## src/rtl/fifo_read_streamer.sv

```systemverilog
// Drains a synchronous FIFO into a valid/ready stream. A 2-entry skid buffer absorbs the
// FIFO's one-cycle read latency so reads and pops can both run every cycle.
module fifo_read_streamer #(
  parameter int FIFO_WIDTH = 16,
  parameter int CNT_WIDTH  = 16
) (
  input  logic                  clk,
  input  logic                  rst,
  input  logic                  enable,
  input  logic [FIFO_WIDTH-1:0] fifo_data_out,
  input  logic                  fifo_empty,
  input  logic                  fifo_underflow,
  output logic                  fifo_rd_en,
  output logic [FIFO_WIDTH-1:0] m_data,
  output logic                  m_valid,
  input  logic                  m_ready,
  output logic [CNT_WIDTH-1:0]  word_cnt,
  output logic                  underflow_err
);

  logic [1:0]            occ_q, occ_d;
  logic                  inflight_q;
  logic [FIFO_WIDTH-1:0] buf0_q, buf0_d, buf1_q, buf1_d;
  logic [CNT_WIDTH-1:0]  cnt_q;
  logic                  err_q;

  logic       pop, capture;
  logic [2:0] credit_used, occ_sum;
  logic [1:0] wr_idx;

  assign m_valid       = (occ_q != 2'd0);
  assign m_data        = buf0_q;
  assign word_cnt      = cnt_q;
  assign underflow_err = err_q;

  assign pop     = m_valid & m_ready;
  assign capture = inflight_q & ~fifo_underflow;

  // Slots already promised: buffered + returning next edge, minus the one leaving now.
  assign credit_used = {1'b0, occ_q} + {2'b00, inflight_q} - {2'b00, pop};
  assign fifo_rd_en  = ~rst & enable & ~fifo_empty & (credit_used < 3'd2);

  assign occ_sum = {1'b0, occ_q} - {2'b00, pop} + {2'b00, capture};
  assign wr_idx  = occ_q - {1'b0, pop};

  always_comb begin
    buf0_d = buf0_q;
    buf1_d = buf1_q;
    occ_d  = occ_sum[1:0];
    if (pop && occ_q == 2'd2) buf0_d = buf1_q;
    // Capture lands behind whatever survives this cycle's pop.
    if (capture) begin
      if (wr_idx == 2'd0) buf0_d = fifo_data_out;
      else                buf1_d = fifo_data_out;
    end
  end

  always_ff @(posedge clk) begin
    if (rst) begin
      occ_q      <= 2'd0;
      inflight_q <= 1'b0;
      buf0_q     <= '0;
      buf1_q     <= '0;
      cnt_q      <= '0;
      err_q      <= 1'b0;
    end else begin
      occ_q      <= occ_d;
      inflight_q <= fifo_rd_en;
      buf0_q     <= buf0_d;
      buf1_q     <= buf1_d;
      if (pop) cnt_q <= cnt_q + CNT_WIDTH'(1);
      err_q      <= err_q | fifo_underflow;
    end
  end

  always_ff @(posedge clk) begin
    if (!rst) assert (occ_sum <= 3'd2);
  end

endmodule

```

## config.mk

```make
export PLATFORM = asap7
export DESIGN_NAME = fifo_read_streamer
export DESIGN_NICKNAME = d
export VERILOG_FILES = /design/src/rtl/fifo_read_streamer.sv
export SDC_FILE = /design/constraint.sdc
export NUM_CORES = 1
export LEC_CHECK = 0
export ABC_CLOCK_PERIOD_IN_PS = 419
export BUFFER_PORTS_ARGS = -buffer_cell BUFx4_ASAP7_75t_R
export CELL_PAD_IN_SITES_DETAIL_PLACEMENT = 0
export CELL_PAD_IN_SITES_GLOBAL_PLACEMENT = 1
export CORE_ASPECT_RATIO = 1.25
export CORE_UTILIZATION = 43
export CORNER = WC
export DETAILED_ROUTE_END_ITERATION = 8
export GPL_ROUTABILITY_DRIVEN = 0
export HOLD_SLACK_MARGIN = 15.0
export PLACE_DENSITY = 0.77
export SYNTH_ARGS = -nofsm -noshare
export SYNTH_HDL_FRONTEND = slang
export SYNTH_SLANG_ARGS = --single-unit
export TNS_END_PERCENT = 1
```

## constraint.sdc

```tcl
# times in ps, capacitances in fF
create_clock -name clk -period 419 [get_ports clk]
set_clock_uncertainty 10 [all_clocks]
set_input_delay 62.85 -clock clk [delete_from_list [all_inputs] [get_ports clk]]
set_output_delay 62.85 -clock clk [all_outputs]
set_load 2 [all_outputs]
```

======== Word-level counts from Yosys, hierarchy flattened ========
Cells that the tools add are included.
storage, ports and cells
  flip-flop bits (word level) ............. 52
  input port bits ......................... 22
  output and inout bits ................... 35
  logic and storage cells ................. 31
cells by class
  add/sub/neg operators ................... 6
  magnitude comparators ................... 1
  equality and inequality tests ........... 1
  multiplexer cells ....................... 3
  bitwise logic cells ..................... 10
  reduce and logical (&&, ||, !) cells .... 4
operators with widths
  operator               number
  $mux 16                3
  $add 16x1->16 const B  1
  $and 1x1->1            5
  $not 1->1              4
  $sub 2x1->2            2
  $add 2x1->3            1
  $lt 3x2->1 const B     1
  $sub 3x1->3            1
  $add 2x1->2            1
  $eq 2x2->1 const B     1
  $logic_not 2->1        1
  $reduce_and 2->1       1
  $reduce_bool 2->1      1
  $logic_and 1x1->1      1
  $or 1x1->1             1

======== Logic depth before layout (Yosys ltp) ========
Gate-level depths: netlist (run 1).
  word-level depth ........................ 6
  mapped depth ............................ 7
  mapped depth without buffers ............ 5

======== Worst setup path before layout (run 1) ========
Ideal clock, no wire load.
  kind .................................... register to register
  start point ............................. reg cnt_q[2] (netlist: word_cnt[2])
  end point ............................... reg cnt_q[10] (netlist: word_cnt[10])
  setup time .............................. 29.9 ps
  arrival time ............................ 356.5 ps
  required time ........................... 379.1 ps
  setup slack ............................. 22.5 ps
  cell stages (with the launch flop) ...... 6
  path buffers ............................ 1
  period minus slack after synthesis ...... 396.5 ps
  cell sequence ........................... DFFHQNx1 -> OR4x1 -> OR4x1 -> BUFx6f -> OR4x1 -> AOI21x1
between the ends
  word-level cells in the longest chain between the ends .. 1
RTL lines
  element                 line  text
  from (decl)             24    logic [CNT_WIDTH-1:0] cnt_q;
  from (signal assigned)  71    if (pop) cnt_q <= cnt_q + CNT_WIDTH'(1);
  $add 16x1->16           71
No other way between the ends.
A chain may end at the register's enable or synchronous reset.

======== Worst setup path in the final report (run 1) ========
  start point ............................. reg occ_q[0]
  end point ............................... out fifo_rd_en
between the ends
  word-level cells in the longest chain between the ends .. 5
  elaborated cells on any way between the ends .. 6
  those cells by class .................... 2 x add/sub; 1 x order compare; 2 x bitwise; 1 x reduce/logical
RTL lines
  element                                              line  text
  from (decl)                                          21    logic [1:0] occ_q, occ_d;
  from (signal assigned)                               60    occ_q <= 2'd0;
  from (signal assigned)                               67    occ_q <= occ_d;
  branches (longest 2 deep; another with $add 2x1->3)  --
  $sub 3x1->3 (*)                                      40    assign credit_used = {1'b0, occ_q} + {2'b00, inflight_q} - {2'b00, pop};
  $lt 3x2->1 (*)                                       41    assign fifo_rd_en = ~rst & enable & ~fifo_empty & (credit_used < 3'd2);
  $and 1x1->1 (*)                                      41
  to (decl)                                            13    output logic fifo_rd_en,
Every way passes the cells marked *.

==> results.toml, run 1 <==
[detailed_routing]
drt_pass1_iterations = 4
antenna_left = 0
vias_per_cell = 6.11
vias = 2760
drcViolationCount = 0
routed_wirelength_um = 697
drt_first_iter_violations = 47
post_drt_wl_per_cell_um = 1.54

[setup_path]
end_kind = "primary output"
cp_max_fo = 2
arrival_ps = 361
worstPathRequired_ps = 346
worstSetupStartpoint = "occ_q[0]$_SDFF_PP0_"
reg2reg_to = "m_data[10]$_SDFF_PP0_"
startpoint_type = "flip-flop"
worst_r2r_path_depth = 8
critical_path.reg2reg.startpoint = "occ_q[0]$_SDFF_PP0_"
reg2reg_slack_ps = 6
path_class = "flip-flop to primary output"

[floorplan]
core_um2 = 85.3
fp-row-count = 38
dieHeight_um = 12.5
start_util_pct = 44.1
floorplan.io_pins = 57
chipWidth_um = 10.4
design.die.area_um2 = 129

[finish]
n_fill_cell = 465
layout_common_cells = "59 x INVx1_ASAP7_75t_R, 55 x BUFx4_ASAP7_75t_R, 52 x DFFHQNx1_ASAP7_75t_R"
layout_commonest_cell = "INVx1_ASAP7_75t_R"
nets = 397
post_route_cells_drive_above_1_share_pct = 38.6
antenna_cells = 0
area_delta_synth_final_pct = 26.0

[clock_network]
clk_transition_reported_paths_ps = 73
cts-root-to-sink-buffers = 2
cts.sinks = 52
cts_tree = "built"
clock_latency_ps = 88
htree_num_levels = 2
clock-root-buffer = "BUFx2_ASAP7_75t_R"
cts-buffers-inserted = 5

[min_path]
timing.hold.worst_path_depth = 4
timing.hold.worst_endpoint = "inflight_q$_SDFF_PP0_"
worst_min_path_class = "input port to flip-flop"
min-delay-start = "fifo_empty"

[sta]
hold_viol_final = 0
achievable-frequency_ghz = 2.30
tightest_slew_ps = 105
finalWorstSetupSlack_ps = -15.1
finalWorstPathRequiredPeriod_ps = 434
final.hold.worst_slack_ps = 21.0
final_min_period_over_clock_period_pct = 104
worst_max_slew_margin_expressed_relative_to_the_limit_pct = 67.1
setup_total_negative_slack_ps = -15.1
setup-violations-final = 1
report.final.slew_viol_count = 0
grt_setup_unrepaired = "true"

[global_routing]
total_routing_usage_gr_pct = 6.89
grt.overflow.total = 0
via_count_of_the_first_global_routing_pass = 2722
grt_first_pass_wirelength_um = 1180
grt_max_degree = 35

[yosys]
ys_warn_count = 1
postSynthAreaPerCell_um2 = 0.124
yosys_register_bits = 52
synth.distinct_cells = 29
synthesis.area_um2 = 37.7
gate_count_of_the_mapped_netlist = 304
synth.net_count = 326
synth_seq_area_share_pct = 40.3

[placed_design]
dpl.hpwl_um = 483
port-buffer-count = 56
dp_slack_ps = 36.8

[status]
status = "finished, violations left"
failing_checks = "setup timing"

[job]
drv.max_cap_violation_count = 0

[power_and_ir_drop]
irDropWorstVdd_uv = 1940
p_leak_nw = 702
cellPowerDensity_mw_per_mm2 = 4470
-- flip-flops by register name, indices dropped and copies added, names as in the netlist --
signal	count
inflight_q	1
occ_q	2
word_cnt	16
underflow_err	1
buf1_q	16
m_data	16
-- worst max-delay path: stages, from the launching register on --
cell	delay [ps]
DFFHQNx1_ASAP7_75t_R	96
BUFx3_ASAP7_75t_R	33
AO21x1_ASAP7_75t_R	31
AO21x1_ASAP7_75t_R	36
AND4x1_ASAP7_75t_R	50
BUFx6f_ASAP7_75t_R	29
-- cell families after synthesis --
kind of cell,share of synthesized area (%)
AOI/OAI and AO/OA,23.5
xor gates and xnor gates,1.28
buffers and inverters,14.6
DFF,40.3
and+or+nand+nor,20.4
-- report_power, final --
part / switching, mW / internal [mW] / leakage [nW] / total, mW
clock network: 0.0376 / 0.0372 / 19.9 / 0.0748
registers: 0.000712 / 0.117 / 132 / 0.117
logic: 0.00878 / 0.0104 / 550 / 0.0197
total: 0.0471 / 0.164 / 702 / 0.212
-- Yosys cell counts --
library cell          number  share of area (%)
OAI22x1_ASAP7_75t_R        1               0.39
DFFHQNx1_ASAP7_75t_R      52                 40
BUFx2_ASAP7_75t_R         31                6.0
OAI21x1_ASAP7_75t_R        4                1.2
AO21x1_ASAP7_75t_R         7                1.6
INVx1_ASAP7_75t_R         59                6.9
AOI22x1_ASAP7_75t_R       16                6.2
BUFx3_ASAP7_75t_R          2               0.46
AOI21x1_ASAP7_75t_R       18                5.6
OR4x1_ASAP7_75t_R          9                2.4
OA21x2_ASAP7_75t_R         5                1.4
OA31x2_ASAP7_75t_R         3                1.7
AND4x1_ASAP7_75t_R         3               0.81
XNOR2x2_ASAP7_75t_R        3                1.3
INVx2_ASAP7_75t_R          1               0.15
NOR2x1_ASAP7_75t_R         5                1.2
OR2x2_ASAP7_75t_R          3               0.70
OA211x2_ASAP7_75t_R       16                5.0
OR5x1_ASAP7_75t_R          4                1.2
AND5x1_ASAP7_75t_R         4                1.2
BUFx6f_ASAP7_75t_R         2               0.77
NOR3x1_ASAP7_75t_R         1               0.43
OR3x1_ASAP7_75t_R         22                5.1
AND3x1_ASAP7_75t_R         9                2.1
AOI211x1_ASAP7_75t_R       1               0.46
NAND2x1_ASAP7_75t_R       16                3.7
OR3x2_ASAP7_75t_R          1               0.27
BUFx4f_ASAP7_75t_R         1               0.31
AND2x2_ASAP7_75t_R         5                1.2
-- repair_timing --
action / in CTS / in global routing
hold buffers: 22 / 3
pin swaps: 1 / 0
resized for setup: 2 / 3
setup buffers: 5 / 0
endpoints found under the hold margin: 27 / 4
setup endpoints to repair: 1 / 7
cloned: 0 / 0
-- how the worst max path moves through the flow --
stage,endpoint,slack (ps),depth (start not counted)
floorplan,word_cnt[10]$_SDFFE_PP0P_,23,5
global placement,word_cnt[7]$_SDFFE_PP0P_,41,5
detailed placement,word_cnt[8]$_SDFFE_PP0P_,37,5
CTS,fifo_rd_en,-15,5
global route,fifo_rd_en,-32,5
finish,fifo_rd_en,-15,5
-- final cells by class --
class / instances / area [um^2] / area share [%]
Multi-Input combinational cell: 156 / 17.0 / 35.9
Sequential cell: 52 / 15.2 / 32.0
Timing Repair Buffer: 100 / 9.35 / 19.7
Inverter: 60 / 2.64 / 5.56
Tap cell: 76 / 2.22 / 4.67
Clock buffer: 7 / 1.01 / 2.12
Clock inverter: 1 / 0.0729 / 0.154
-- metal layers --
| layer | GRT usage [%] | wire (um) | up-vias |
|---|---|---|---|
| M7 | 0 | 0 | - |
| M6 | 0 | 0 | 0 |
| M5 | 2.44 | 28 | 0 |
| M4 | 2.04 | 36 | 30 |
| M3 | 14.1 | 338 | 96 |
| M2 | 15.0 | 294 | 1488 |
| M1 | - | - | 1146 |
-- stage by stage --
stage | std cells | cell area [um^2] | util, % | total power [mW]
after detailed placement | 414 | 44.0 | 51.6 | 0.139
after CTS | 449 | 47.1 | 55.2 | 0.212
final | 452 | 47.5 | 55.6 | 0.212
after global routing | 452 | 47.5 | 55.6 | 0.218
after global placement | 414 | 44.0 | 51.6 | 0.139
after floorplan | 304 | 37.7 | - | 0.131
No activity file was read; power rests on OpenSTA's default activity.
==> run 2, diff against run 1 <==
Settings changed: CORE_UTILIZATION 43 to 44, CTS_BUF_LIST set to BUFx2_ASAP7_75t_R BUFx4_ASAP7_75t_R BUFx8_ASAP7_75t_R, GPL_TIMING_DRIVEN set to 0, PLACE_DENSITY 0.77 to 0.78.
==> run 2 against run 1 <==
Against the previous run:
- the flow still finishes with violations (setup timing)
- power is 13% lower
- sequential power hardly changed
- combinational power barely moved
- register-to-register slack got worse by 6 ps
- die area decreased by 1.9%
- critical endpoint unchanged
- largest power group unchanged
- highest routed layer unchanged
==> results.toml, run 2 (synthesis gave the netlist of run 1 again) <==
[status]
status = "finished, violations left"
failing_checks = "setup timing"

[detailed_routing]
post_drt_wl_per_cell_um = 1.58
vias = 2829
drt_pass1_iterations = 2
antenna_left = 0
drt_first_iter_violations = 45
drcViolationCount = 0
routed_wirelength_um = 741
vias_per_cell = 6.04

[power_and_ir_drop]
p_seq_share_pct = 63.6
totalPowerFinal_uw = 185
share_of_total_power_in_the_clock_network_pct = 25.7
p_int_uw = 138
p_leak_nw = 719
cellPowerDensity_mw_per_mm2 = 3850
net-switching-power_uw = 45.9
sw_frac_of_total_pct = 24.8
comb_power_share_pct = 10.7
irDropWorstVdd_uv = 1290

[clock_network]
clk_transition_reported_paths_ps = 67
cts.sinks = 52
cts-buffers-inserted = 5
cts-root-to-sink-buffers = 2
htree_num_levels = 2
clock_latency_ps = 89
clock-root-buffer = "BUFx2_ASAP7_75t_R"
cts_tree = "built"

[setup_path]
worstPathRequired_ps = 346
path_class = "flip-flop to primary output"
startpoint_type = "flip-flop"
reg2reg_slack_ps = -0.2
end_kind = "primary output"
arrival_ps = 357
cp_max_fo = 5

[sta]
worst_max_slew_margin_expressed_relative_to_the_limit_pct = 67.1
grt_setup_unrepaired = "true"
finalWorstSetupSlack_ps = -10.8
report.final.slew_viol_count = 0
achievable-frequency_ghz = 2.33
final_min_period_over_clock_period_pct = 103
hold_viol_final = 0
setup-violations-final = 2
finalWorstPathRequiredPeriod_ps = 430
tightest_slew_ps = 105

[floorplan]
floorplan.io_pins = 57
dieHeight_um = 12.3
design.die.area_um2 = 127
chipWidth_um = 10.3
start_util_pct = 44.7
core_um2 = 84.2
fp-row-count = 38

[finish]
post_layout_nonfiller_instances = 468
n_fill_cell = 483
area.sequential_um2 = 15.2
area_delta_synth_final_pct = 27.3
finalCoreUtilization_pct = 56.9
antenna_cells = 0
post_route_cells_drive_above_1_share_pct = 41.1
finalInstanceArea_um2 = 48.0
layout_commonest_cell = "BUFx2_ASAP7_75t_R"
multi_input_area_um2 = 17.0
layout_common_cells = "62 x BUFx2_ASAP7_75t_R, 59 x INVx1_ASAP7_75t_R, 53 x BUFx4_ASAP7_75t_R"
nets = 414

[job]
drv.max_cap_violation_count = 0

[global_routing]
grt_first_pass_wirelength_um = 1230
total_routing_usage_gr_pct = 7.47
grt_max_degree = 16
via_count_of_the_first_global_routing_pass = 2758
grt.overflow.total = 0

[min_path]
worst_min_path_class = "input port to flip-flop"

[placed_design]
placed_cell_area_um2 = 45.4
port-buffer-count = 54
dp_slack_ps = 5.23
dpl.hpwl_um = 531
placed_cells_incl_taps = 434
run 2: cell types whose count changed in the layout (fill, tap and decap cells not counted), sizes merged:
cell | before | now
INV | 61 | 62
BUF | 107 | 122
run 2: through the flow:
stage | TNS, ps | hold WS (ps)
after global placement | 0 | 85.7
final | -11.0 | 21.7
after floorplan | 0 | 56.1
after detailed placement | 0 | 85.2
after global routing | -215 | 15.4
after CTS | -97.2 | 16.4
run 2: layer usage:
layer  track usage (%)  vias to the layer above  wire length, um
M1                   -                     1179                -
M2                15.3                     1503              295
M3                15.6                      115              363
M4                2.72                       32               51
M5                2.79                        0               31
M6                   0                        0                0
M7                   0                        -                0
run 2: worst max-delay path, cell delays in order, from the launching register on:
cell and delay [ps]:
DFFHQNx1_ASAP7_75t_R 112, AO21x1_ASAP7_75t_R 44, AO21x1_ASAP7_75t_R 36, AND4x1_ASAP7_75t_R 50, BUFx6f_ASAP7_75t_R 29
run 2: timing repair:
| item | CTS | global route |
|---|---|---|
| hold endpoints to repair | 21 | 3 |
| hold buffers | 21 | 3 |
| setup buffers | 3 | 0 |
| endpoints found under the setup margin | 2 | 22 |
| gates resized for setup | 1 | 3 |
| pin swaps | 3 | 4 |
run 2: power by group through the flow:
stage	clock [mW]	sequential (mW)	combinational (mW)
after floorplan	0	0.122	0.00860
after global placement	0	0.122	0.0167
after detailed placement	0	0.122	0.0167
after CTS	0.0486	0.118	0.0195
after global routing	0.0515	0.118	0.0208
final	0.0476	0.117	0.0197
run 2: worst paths after layout:
kind	from	endpoint	cells after the start
max	occ_q[0]$_SDFF_PP0_	fifo_rd_en	4
min	rst	occ_q[1]$_SDFF_PP0_	4
max reg2reg	occ_q[0]$_SDFF_PP0_	buf1_q[1]$_SDFFE_PP0P_	7
min reg2reg	word_cnt[14]$_SDFFE_PP0P_	word_cnt[14]$_SDFFE_PP0P_	1
run 2: final cells by class:
cell class / count / area share [%]
Buffer: 36 / 5.99
Tap cell: 76 / 4.62
Sequential cell: 52 / 31.6
Inverter: 60 / 5.50
Multi-Input combinational cell: 156 / 35.5
Clock inverter: 2 / 0.304
Clock buffer: 5 / 0.760
Timing Repair Buffer: 81 / 15.7
==> run 3, diff against run 2 <==
Settings changed: RECOVER_POWER set to 25, SETUP_SLACK_MARGIN set to 10.0.
==> run 3 against run 2 <==
Against the previous run:
- the run still ends with setup timing unresolved
- critical path type unchanged
- flip-flop and latch count stayed put
- count of clock-buffer cells in the layout stayed put
- maximum frequency is 0.79% higher
- highest routed layer unchanged
- via count is 0.39% higher
- sequential share of layout area is 0.15 points lower
==> results.toml, run 3 (synthesis gave the netlist of run 1 again) <==
[status]
status = "finished, violations left"
failing_checks = "setup timing"

[finish]
layout_commonest_cell = "INVx1_ASAP7_75t_R"
antenna_cells = 0
layout_common_cells = "60 x INVx1_ASAP7_75t_R, 57 x BUFx2_ASAP7_75t_R, 53 x BUFx4_ASAP7_75t_R"
area_delta_synth_final_pct = 28.0
post_route_cells_drive_above_1_share_pct = 41.1
nets = 416

[power_and_ir_drop]
irDropWorstVdd_uv = 1290
comb_power_share_pct = 10.7
cellPowerDensity_mw_per_mm2 = 3830
sw_frac_of_total_pct = 24.8
totalPowerFinal_uw = 185
share_of_total_power_in_the_clock_network_pct = 25.7
p_leak_nw = 729
net-switching-power_uw = 45.8
p_seq_share_pct = 63.6
p_int_uw = 138

[detailed_routing]
routed_wirelength_um = 747
antenna_left = 0
m3_length_um = 367
drcViolationCount = 0
drt_pass1_iterations = 2
vias_per_cell = 6.04
m4_length_um = 51
wirelength_m2_um = 296
post_drt_wl_per_cell_um = 1.59
vias = 2840
drt_first_iter_violations = 53

[placed_design]
port-buffer-count = 54
dpl.hpwl_um = 531

[setup_path]
critPathBufInv = 1
worstPathCellList = "AO21x1, AO21x1, AND4x1, BUFx6f"
arrival_ps = 354
cp_max_fo = 5
end_kind = "primary output"
worst_path_dominant_cell_family = "flip-flops"
startpoint_type = "flip-flop"
critical_path.most_common_cell = "AO21x1_ASAP7_75t_R"
worstPathRequired_ps = 346
cp_max_stage_cell = "DFFHQNx1_ASAP7_75t_R"
critical_path.max_stage_delay_ps = 112
reg2reg_slack_ps = -4
path_class = "flip-flop to primary output"

[clock_network]
clock_latency_ps = 88
cts.sinks = 52
cts-buffers-inserted = 5
cts_tree = "built"
clk_transition_reported_paths_ps = 67
cts-root-to-sink-buffers = 2
htree_num_levels = 2
clock-root-buffer = "BUFx2_ASAP7_75t_R"

[sta]
worst_max_slew_margin_expressed_relative_to_the_limit_pct = 68.6
final.hold.worst_slack_ps = 21.9
hold_viol_final = 0
setup-violations-final = 13
report.final.slew_viol_count = 0
achievable-frequency_ghz = 2.34
grt_setup_unrepaired = "true"
finalWorstPathRequiredPeriod_ps = 426
final_min_period_over_clock_period_pct = 102
tightest_slew_ps = 101
finalWorstSetupSlack_ps = -7.46

[floorplan]
dieHeight_um = 12.3
core_um2 = 84.2
fp-row-count = 38
design.die.area_um2 = 127
chipWidth_um = 10.3
floorplan.io_pins = 57
start_util_pct = 44.7

[job]
drv.max_cap_violation_count = 0

[global_routing]
grt_first_pass_wirelength_um = 1240
grt_max_degree = 16
total_routing_usage_gr_pct = 7.50
via_count_of_the_first_global_routing_pass = 2781
grt.overflow.total = 0

[min_path]
worst_min_path_class = "input port to flip-flop"
run 3: final timing paths:
kind                                  start                         to  depth (start not counted)
setup / recovery        occ_q[0]$_SDFF_PP0_                 fifo_rd_en                          4
hold reg to reg   word_cnt[14]$_SDFFE_PP0P_  word_cnt[14]$_SDFFE_PP0P_                          1
setup reg to reg        occ_q[0]$_SDFF_PP0_     buf1_q[1]$_SDFFE_PP0P_                          7
hold / removal                          rst        occ_q[1]$_SDFF_PP0_                          4
run 3: tightest hold or removal path, stage by stage:
cell               delay [ps]
BUFx2_ASAP7_75t_R          19
BUFx2_ASAP7_75t_R          33
OR4x1_ASAP7_75t_R          26
INVx1_ASAP7_75t_R          10
run 3: cell type report:
cell class,count,area (um^2)
multi-input cells,156,17.0
inverters,60,2.62
well taps,76,2.22
flip-flops and latches,52,15.2
repair buffers,83,7.68
clock inverters,2,0.146
plain buffers,36,2.97
clock buffers,5,0.365
fillers,485,36.0
run 3: repair_timing:
action	4_1_cts	5_1_grt
gates cloned	0	0
hold endpoints to repair	21	3
gates resized for setup	8	3
hold buffers	21	3
setup buffers	5	0
pin swaps	9	2
setup endpoints to repair	2	37
run 3: power by group through the flow:
| stage | Sequential, mW | Combinational, mW | Clock (mW) |
|---|---|---|---|
| after floorplan | 0.122 | 0.00860 | 0 |
| after global placement | 0.122 | 0.0167 | 0 |
| after detailed placement | 0.122 | 0.0167 | 0 |
| after CTS | 0.118 | 0.0196 | 0.0486 |
| after global routing | 0.118 | 0.0208 | 0.0515 |
| final | 0.117 | 0.0198 | 0.0474 |
run 3: per-stage QoR:
stage                     instance area (um^2)  instances  TNS, ps  utilization [%]  worst slack (ps)
final                                     48.2        470    -47.1             57.2             -7.46
after global routing                      48.2        470     -285             57.2             -29.3
after floorplan                           37.7        304        0                -              22.5
after global placement                    45.4        434        0             53.9              3.42
after detailed placement                  45.4        434        0             53.9              5.23
after CTS                                 47.9        467    -58.9             56.9             -12.9
run 3: routing by layer:
layer	GRT usage (%)	share of wire, %
M7	0	0
M6	0	0
M5	2.79	4.1
M4	2.72	6.8
M3	15.7	49
M2	15.3	40
